`src/rtl/key_entry_buffer_if.sv`:
```
// rtl/key_entry_buffer_if.sv - keypad entry bus between controller side and key entry buffer
interface key_entry_if;
    logic [7:0] key;
    logic       shift;
    logic       clear;
    logic [3:0] ms_hour;
    logic [3:0] ls_hour;
    logic [3:0] ms_minute;
    logic [3:0] ls_minute;
    logic [2:0] digit_count;
    logic       time_valid;
    logic       bad_key;
    logic       timed_out;

    modport master (
        output key, shift, clear,
        input  ms_hour, ls_hour, ms_minute, ls_minute,
        input  digit_count, time_valid, bad_key, timed_out
    );

    modport slave (
        input  key, shift, clear,
        output ms_hour, ls_hour, ms_minute, ls_minute,
        output digit_count, time_valid, bad_key, timed_out
    );
endinterface

```
`src/rtl/key_entry_buffer.sv`:
```
// rtl/key_entry_buffer.sv - four-digit HH:MM keypad entry shift buffer with legality check and idle auto-clear
module key_entry_buffer #(
    parameter int unsigned TIMEOUT_SECONDS = 10
) (
    input  logic       clk256,
    input  logic       reset,
    input  logic       one_second,
    key_entry_if.slave kbus
);
    localparam logic [7:0] TIMEOUT_RELOAD = 8'(TIMEOUT_SECONDS);

    logic [3:0] ms_hour_q, ms_hour_d;
    logic [3:0] ls_hour_q, ls_hour_d;
    logic [3:0] ms_minute_q, ms_minute_d;
    logic [3:0] ls_minute_q, ls_minute_d;
    logic [2:0] count_q, count_d;
    logic [7:0] timer_q, timer_d;
    logic       shift_q;
    logic       bad_key_q, bad_key_d;
    logic       timed_out_q, timed_out_d;

    logic       store;
    logic       is_digit;
    logic [3:0] digit;

    always_comb begin
        is_digit = 1'b1;
        digit    = 4'd0;
        case (kbus.key)
            8'h70: digit = 4'd0;
            8'h69: digit = 4'd1;
            8'h72: digit = 4'd2;
            8'h7A: digit = 4'd3;
            8'h6B: digit = 4'd4;
            8'h73: digit = 4'd5;
            8'h74: digit = 4'd6;
            8'h6C: digit = 4'd7;
            8'h75: digit = 4'd8;
            8'h7D: digit = 4'd9;
            default: is_digit = 1'b0;
        endcase
    end

    // A held strobe stores once: only the rising edge counts.
    assign store = kbus.shift && !shift_q;

    always_comb begin
        ms_hour_d   = ms_hour_q;
        ls_hour_d   = ls_hour_q;
        ms_minute_d = ms_minute_q;
        ls_minute_d = ls_minute_q;
        count_d     = count_q;
        timer_d     = timer_q;
        bad_key_d   = 1'b0;
        timed_out_d = 1'b0;

        if (kbus.clear) begin
            ms_hour_d   = 4'd0;
            ls_hour_d   = 4'd0;
            ms_minute_d = 4'd0;
            ls_minute_d = 4'd0;
            count_d     = 3'd0;
            timer_d     = 8'd0;
        end else if (store && is_digit) begin
            ms_hour_d   = ls_hour_q;
            ls_hour_d   = ms_minute_q;
            ms_minute_d = ls_minute_q;
            ls_minute_d = digit;
            count_d     = (count_q == 3'd4) ? 3'd4 : count_q + 3'd1;
            timer_d     = TIMEOUT_RELOAD;
        end else if (store) begin
            bad_key_d = 1'b1;
        end else if (one_second && count_q != 3'd0 && timer_q != 8'd0) begin
            timer_d = timer_q - 8'd1;
            if (timer_q == 8'd1) begin
                ms_hour_d   = 4'd0;
                ls_hour_d   = 4'd0;
                ms_minute_d = 4'd0;
                ls_minute_d = 4'd0;
                count_d     = 3'd0;
                timed_out_d = 1'b1;
            end
        end
    end

    always_ff @(posedge clk256) begin
        if (!reset) begin
            ms_hour_q   <= 4'd0;
            ls_hour_q   <= 4'd0;
            ms_minute_q <= 4'd0;
            ls_minute_q <= 4'd0;
            count_q     <= 3'd0;
            timer_q     <= 8'd0;
            shift_q     <= 1'b0;
            bad_key_q   <= 1'b0;
            timed_out_q <= 1'b0;
        end else begin
            ms_hour_q   <= ms_hour_d;
            ls_hour_q   <= ls_hour_d;
            ms_minute_q <= ms_minute_d;
            ls_minute_q <= ls_minute_d;
            count_q     <= count_d;
            timer_q     <= timer_d;
            shift_q     <= kbus.shift;
            bad_key_q   <= bad_key_d;
            timed_out_q <= timed_out_d;
        end
    end

    // Right-justified digits: hours legal up to 23, tens of minutes up to 5.
    logic digits_bcd;
    logic hours_ok;
    assign digits_bcd = (ms_hour_q <= 4'd9) && (ls_hour_q <= 4'd9) &&
                        (ms_minute_q <= 4'd9) && (ls_minute_q <= 4'd9);
    assign hours_ok   = (ms_hour_q < 4'd2) || (ms_hour_q == 4'd2 && ls_hour_q <= 4'd3);

    assign kbus.time_valid  = (count_q != 3'd0) && digits_bcd && hours_ok &&
                              (ms_minute_q <= 4'd5);
    assign kbus.ms_hour     = ms_hour_q;
    assign kbus.ls_hour     = ls_hour_q;
    assign kbus.ms_minute   = ms_minute_q;
    assign kbus.ls_minute   = ls_minute_q;
    assign kbus.digit_count = count_q;
    assign kbus.bad_key     = bad_key_q;
    assign kbus.timed_out   = timed_out_q;
endmodule

```
`src/flat_wrapper.sv`:
```
// flat-port wrapper written by rule: the top's interface ports become plain ports
module key_entry_buffer_flat 
#(
    parameter int unsigned TIMEOUT_SECONDS = 10
)
  (clk256, reset, one_second, kbus_key, kbus_shift, kbus_clear, kbus_ms_hour, kbus_ls_hour, kbus_ms_minute, kbus_ls_minute, kbus_digit_count, kbus_time_valid, kbus_bad_key, kbus_timed_out);
  key_entry_if kbus_i ();
  input  logic clk256;
  input  logic reset;
  input  logic one_second;
  input wire logic [$bits(kbus_i.key)-1:0] kbus_key;
  input wire logic [$bits(kbus_i.shift)-1:0] kbus_shift;
  input wire logic [$bits(kbus_i.clear)-1:0] kbus_clear;
  output wire logic [$bits(kbus_i.ms_hour)-1:0] kbus_ms_hour;
  output wire logic [$bits(kbus_i.ls_hour)-1:0] kbus_ls_hour;
  output wire logic [$bits(kbus_i.ms_minute)-1:0] kbus_ms_minute;
  output wire logic [$bits(kbus_i.ls_minute)-1:0] kbus_ls_minute;
  output wire logic [$bits(kbus_i.digit_count)-1:0] kbus_digit_count;
  output wire logic [$bits(kbus_i.time_valid)-1:0] kbus_time_valid;
  output wire logic [$bits(kbus_i.bad_key)-1:0] kbus_bad_key;
  output wire logic [$bits(kbus_i.timed_out)-1:0] kbus_timed_out;
  assign kbus_i.key = kbus_key;
  assign kbus_i.shift = kbus_shift;
  assign kbus_i.clear = kbus_clear;
  assign kbus_ms_hour = kbus_i.ms_hour;
  assign kbus_ls_hour = kbus_i.ls_hour;
  assign kbus_ms_minute = kbus_i.ms_minute;
  assign kbus_ls_minute = kbus_i.ls_minute;
  assign kbus_digit_count = kbus_i.digit_count;
  assign kbus_time_valid = kbus_i.time_valid;
  assign kbus_bad_key = kbus_i.bad_key;
  assign kbus_timed_out = kbus_i.timed_out;
  key_entry_buffer #(.TIMEOUT_SECONDS(TIMEOUT_SECONDS)) u_core (.clk256(clk256), .reset(reset), .one_second(one_second), .kbus(kbus_i));
endmodule
```
`config.mk`:
```
export PLATFORM = ihp-sg13g2
export DESIGN_NAME = key_entry_buffer_flat
export DESIGN_NICKNAME = d
export VERILOG_FILES = /design/src/rtl/key_entry_buffer_if.sv /design/src/rtl/key_entry_buffer.sv /design/src/flat_wrapper.sv
export SDC_FILE = /design/constraint.sdc
export NUM_CORES = 1
export LEC_CHECK = 0
export BUFFER_PORTS_ARGS = -buffer_cell sg13g2_buf_4
export CAP_MARGIN = 20
export CORE_AREA = 20 20 132 113
export DETAILED_ROUTE_END_ITERATION = 10
export DIE_AREA = 0 0 152 133
export PLACE_DENSITY = 0.51
export SETUP_SLACK_MARGIN = 0.05
export SYNTH_ARGS = -nofsm -noshare
export SYNTH_HDL_FRONTEND = slang
export SYNTH_SLANG_ARGS = --single-unit
```
`constraint.sdc`:
```
create_clock -name clk256 -period 2.3 [get_ports clk256]
set_input_delay 0.46 -clock clk256 [delete_from_list [all_inputs] [get_ports clk256]]
set_output_delay 0.46 -clock clk256 [all_outputs]
set_load 0.01 [all_outputs]
```
==> results of run 1 <==
worst max-delay path: stages:
cell     delay (ns)
buf_4          0.08
buf_1          0.12
or2_1          0.10
a21oi_1        0.06
o21ai_1        0.30
a21o_1         0.24
buf_1          0.22
mux2_1         0.20
flip-flops by register name, indices dropped and copies added (netlist names):
register	count
u_core.kbus.digit_count	3
u_core.timer_q	8
u_core.kbus.ms_hour	4
u_core.kbus.bad_key	1
u_core.kbus.ls_minute	4
u_core.kbus.ls_hour	4
u_core.kbus.timed_out	1
u_core.kbus.ms_minute	4
u_core.shift_q	1
cell families after synthesis:
group,count (synthesis),share of synthesized area
AO/OA/AOI/OAI,29,0.08362
XOR/XNOR,2,0.008748
buffers and inverters,15,0.05632
flip-flops,30,0.4429
multiplexers,17,0.09568
other,1,0.002187
AND/OR/NAND/NOR,106,0.3106
where the power goes:
group / switching (uW) / total [uW] / internal, uW
Sequential: 0.409 / 707 / 707
Clock: 128 / 273 / 145
Combinational: 30.6 / 52.1 / 21.5
Total: 159 / 1030 / 874
layout by cell type, fill, tap and decap left out, types with 7 or more instances in the layout:
cell type / Yosys / routed
nor3_1: 17 / 17
and2_1: 29 / 29
nand3b_1: 7 / 7
a21oi_1: 13 / 13
nand4_1: 7 / 7
tiehi: 1 / 30
inv_1: 5 / 7
buf_4: 3 / 43
nand2_1: 7 / 7
dfrbpq_1: 30 / 30
o21ai_1: 11 / 11
buf_1: 2 / 7
mux2_1: 12 / 12
through the flow:
stage               instance area, um2  power [uW]  worst slack [ns]    util
finish                            4064        1032            0.6136  0.4180
global route                      4064        1068            0.4968  0.4180
floorplan                         3529       748.4            0.8661       -
global placement                  3923       766.7            0.4415  0.4034
CTS                               4064        1042            0.6396  0.4180
detailed placement                3923       766.5            0.3999  0.4034
worst max-delay path by stage:
stage,to
after global placement,u_core.kbus.ms_hour[1]
final,u_core.kbus.ms_hour[3]
after CTS,u_core.kbus.ms_hour[3]
after floorplan,u_core.kbus.ms_hour[0]
after detailed placement,u_core.kbus.ms_hour[2]
after global routing,u_core.kbus.ms_hour[3]
layer usage:
layer	wire, um	up-vias	part of all wire	GRT usage
Metal3	3129	13	0.50	0.07872
Metal1	-	846	-	-
Metal4	38	0	0.0061	0
Metal5	0	-	0	0
Metal2	3101	674	0.49	0.1038
final cells by class:
type,count,area [um2],share of cell area
tie cells,30,217.7,0.05357
flip-flops and latches,30,1470,0.3616
clock buffers,9,130.6,0.03214
clock inverters,2,10.89,0.002679
inverters,5,27.22,0.006696
multi-input cells,154,1655,0.4071
repair buffers,42,553.4,0.1362
==> results.tsv, run 1 <==
stage	metric	value	unit
worst_hold_path	hp-start	u_core.timer_q[7]	
layout	drive_above_1_share	0.1875	
synthesis	yosysWarnings	1	
status	status	finished, final reports clean	
worst_setup_path	crit_type	input port to flip-flop	
layout	final-instance-count-excl-fill	272	
worst_setup_path	r2r_cells	6	
place	place.gp.congestion	0.5183	
worst_hold_path	holdPathStages	2	
floorplanning	tap_cells	0	
timing	slew_headroom	0.8587	
worst_setup_path	r2r_end	u_core.kbus.ms_minute[1]	
synthesis	ys.flop_type	dfrbpq_1	
layout	syn2layout_area_growth	22.47	%
timing	timing.hold.ws	0.3205	ns
synthesis	syn_inst	200	
clocking	cts_buffers	9	
synthesis	synthTopCellsByArea	dfrbpq_1 44%, and2_1 7.9%, mux2_1 6.6%	
synthesis	ys_seq_area_frac	0.4429	
worst_hold_path	hp-class	flip-flop to flip-flop	
synthesis	yosys.cell_types.count	33	
global_route	grt_max_degree	9	
clocking	cts.sinks	30	
timing	fmax	593.0	MHz
floorplanning	die_width	152	um
power	leakage	0.3701	uW
synthesis	yosysMostFrequentCell	dfrbpq_1	
timing	setup_tns	0	ns
global_route	grt_pass1_wl	9957	um
detailed_routing	drt_wl_total	6269	um
worst_setup_path	worst-r2r-setup-slack	0.91	ns
synthesis	yosysTopAreaCellShare	0.4429	
global_route	grt_pass1_vias	1628	
global_route	antenna_found_initial	0	
worst_setup_path	cp_data_arrival_time	1.79	ns
worst_setup_path	required	2.40	ns
clocking	cts.clk_slew.worst_paths	0.04	ns
power	power_density	254.0	mW/mm2
clocking	cts_setup_buffers	0	
power	ir_drop	3.312	mV
floorplanning	num_rows	23	
floorplanning	start_util	0.3413	
worst_setup_path	critical_path.max_fanout	8	
timing	rsz0062_at_grt	no	
layout	diodes	0	
synthesis	syn_area	0.003319	mm2
detailed_routing	first_pass_iters	4	
worst_setup_path	critPathLaunchType	input port	
timing	finClkSkew	0.004391	ns
floorplanning	design.core.area	0.009723	mm2
timing	drv_slew	0	
synthesis	syn_area_per_cell	16.59	um2
run	drv_cap	0	
worst_setup_path	startpoint	kbus_key[0]	
timing	final-hold-violation-count	0	
layout	num-nets-final	285	
floorplanning	die_h	133	um
place	dp_hpwl	4944	um
clocking	cts_max_path_buffers	2	
timing	worstMarginPinSlew	0.3543	ns
timing	fin_crit_sh	0.7332	
timing	finalSetupViolations	0	
detailed_routing	drt_iter0_drc	53	
clocking	insertion_delay	0.22	ns
place	portBuffers	34	
worst_hold_path	worst_hold_path.endpoint	u_core.timer_q[7]	
floorplanning	io_pins	35	
timing	drv_fanout	0	
layout	nFillCells	625	
clocking	postCtsHoldBufs	0	
worst_setup_path	regToRegStartpoint	u_core.kbus.digit_count[2]	
detailed_routing	wl_per_cell	23.05	um
place	place_inst	261	
synthesis	yosys_register_bits	30	
clocking	cts_tree	done	
global_route	gr-total-overflow	0	
worst_setup_path	cp-end-kind	flip-flop	
detailed_routing	vias	1533	
clocking	htree_levels	3	
detailed_routing	vias_per_cell	5.636	
synthesis	synth_top_area_cell	dfrbpq_1	
detailed_routing	route.detailed.drc	0	
clocking	cts-root-buf	buf_4	
timing	finalCriticalPeriod	1.686	ns
clocking	cts_resized	0	
global_route	track_usage	0.04493	
synthesis	yosys-top-cells-count	30 x dfrbpq_1, 29 x and2_1, 17 x nor3_1	
detailed_routing	ant_nets	0	
floorplanning	die_area	0.02022	mm2
No activity file was read; power rests on OpenSTA's default activity.
==> inputs of run 2 (changes only) <==
--- a/config.mk
+++ b/config.mk
@@ -10,7 +10,7 @@
 export CORE_AREA = 20 20 132 113
 export DETAILED_ROUTE_END_ITERATION = 10
 export DIE_AREA = 0 0 152 133
-export PLACE_DENSITY = 0.51
+export PLACE_DENSITY = 0.53
 export SETUP_SLACK_MARGIN = 0.05
 export SYNTH_ARGS = -nofsm -noshare
 export SYNTH_HDL_FRONTEND = slang
==> constraint.sdc (replaced) <==
create_clock -name clk256 -period 1.45 [get_ports clk256]
set_input_delay 0.29 -clock clk256 [delete_from_list [all_inputs] [get_ports clk256]]
set_output_delay 0.29 -clock clk256 [all_outputs]
set_load 0.01 [all_outputs]
==> results.tsv, run 2 (synthesis gave the netlist of run 1 again) <==
stage	metric	value	unit
clocking	cts.clk_slew.worst_paths	0.04	ns
layout	diodes	0	
timing	finalSetupViolations	0	
clocking	cts-root-buf	buf_4	
detailed_routing	wl_per_cell	22.30	um
worst_setup_path	crit_chain	or3_1 > nand4_1 > nor2_1 > buf_4	
clocking	insertion_delay	0.22	ns
clocking	htree_levels	3	
timing	fin_crit_sh	0.8911	
power	power_density	391.6	mW/mm2
power	leakage	0.3605	uW
global_route	grt_pass1_wl	10170	um
timing	final-hold-violation-count	0	
detailed_routing	ant_nets	0	
clocking	cts_buffers	9	
place	place.gp.congestion	0.5214	
layout	num-nets-final	295	
worst_hold_path	hp-class	input port to flip-flop	
worst_setup_path	startpoint	u_core.kbus.digit_count[0]	
worst_setup_path	cp_slowest_cell	dfrbpq_1	
worst_setup_path	cp_slowest_stage_delay	0.26	ns
layout	drive_above_1_share	0.1915	
global_route	grt_pass1_vias	1714	
layout	nFillCells	631	
worst_setup_path	required	1.16	ns
detailed_routing	vias_per_cell	5.652	
clocking	cts_resized	0	
floorplanning	die_width	152	um
floorplanning	die_area	0.02022	mm2
power	ir_drop	3.211	mV
floorplanning	io_pins	35	
detailed_routing	drt_iter0_drc	77	
layout	final_cell_mix	44 x buf_4, 30 x dfrbpq_1, 30 x tiehi	
layout	syn2layout_area_growth	26.30	%
timing	worstMarginPinSlew	0.2899	ns
timing	finalCriticalPeriod	1.292	ns
timing	finalWorstSetupSlack	0.1579	ns
floorplanning	num_rows	23	
worst_setup_path	cp-end-kind	output pin	
detailed_routing	drt_wl_total	6288	um
status	status	finished, final reports clean	
global_route	antenna_found_initial	0	
clocking	cts.sinks	30	
detailed_routing	first_pass_iters	4	
timing	rsz0062_at_grt	no	
worst_setup_path	regToRegStartpoint	u_core.kbus.digit_count[0]	
timing	slew_headroom	0.8844	
timing	drv_fanout	0	
clocking	postCtsHoldBufs	0	
global_route	gr-total-overflow	0	
run	drv_cap	0	
floorplanning	start_util	0.3413	
timing	drv_slew	0	
clocking	cts_setup_buffers	0	
timing	finClkSkew	0.006208	ns
floorplanning	tap_cells	0	
layout	largest_reg_flops	8	
worst_setup_path	cp_data_arrival_time	1.00	ns
clocking	cts_tree	done	
place	dp_hpwl	5050	um
floorplanning	design.core.area	0.009723	mm2
detailed_routing	route.detailed.drc	0	
worst_setup_path	critical_path.max_fanout	7	
worst_hold_path	hp-start	kbus_shift	
global_route	track_usage	0.04493	
timing	timing.hold.ws	0.2189	ns
place	dp_slack	0.1224	ns
floorplanning	die_h	133	um
layout	layout_commonest_cell	buf_4	
worst_setup_path	crit_type	flip-flop to output pin	
timing	setup_tns	0	ns
global_route	grt_max_degree	9	
worst_setup_path	critPathLaunchType	flip-flop	
clocking	cts_max_path_buffers	2	
timing	fmax	773.9	MHz
layout	regMostFlops	u_core.timer_q	
place	portBuffers	34	
detailed_routing	vias	1594	
[run 2: cell count changes in the layout (fill, tap and decap cells not counted)]
cell	delta
buf_1	+7
buf_2	-1
buf_4	+1
buf_8	+3
[run 2: layout make-up]
class	count	area (um2)	share of cell area
inverter	5	27.22	0.006494
tie	30	217.7	0.05195
multi-input combinational	154	1655	0.3948
clock inverter	2	10.89	0.002597
sequential	30	1470	0.3506
timing repair buffer	52	680.4	0.1623
clock buffer	9	130.6	0.03117
[run 2: per-stage QoR]
stage,cells,utilization,instance area (um2),total power (uW)
2_1_floorplan,229,-,3529,1187
3_3_place_gp,271,0.4165,4050,1223
3_5_place_dp,271,0.4165,4050,1223
4_1_cts,282,0.4311,4191,1655
5_1_grt,282,0.4311,4191,1704
6_report,282,0.4311,4191,1641
[run 2: worst paths after layout]
path                                     endpoint  slack [ns]  cells past startpoint
worst max register to register  u_core.timer_q[6]        0.23                      5
worst min-delay path               u_core.shift_q        0.22                      2
worst min register to register  u_core.timer_q[4]        0.33                      2
worst max-delay path              kbus_time_valid        0.16                      4
[run 2: power by group]
part | total (uW) | switching, uW | internal, uW
Clock | 429 | 199 | 230
Sequential | 1120 | 0.672 | 1120
Combinational | 90.2 | 49.9 | 40.3
[run 2: worst max-delay path, delay by kind of cell (launching register included)]
| kind | cells | cell delay [ns] |
|---|---|---|
| and+or+nand+nor | 3 | 0.41 |
| DFF | 1 | 0.26 |
| buffers and inverters | 1 | 0.11 |
[run 2: routing by layer]
| layer | global-route usage | wire length, um | vias up |
|---|---|---|---|
| Metal5 | 0 | 0 | - |
| Metal4 | 0 | 37 | 0 |
| Metal3 | 0.08538 | 3335 | 12 |
| Metal2 | 0.09487 | 2916 | 720 |
| Metal1 | - | - | 862 |
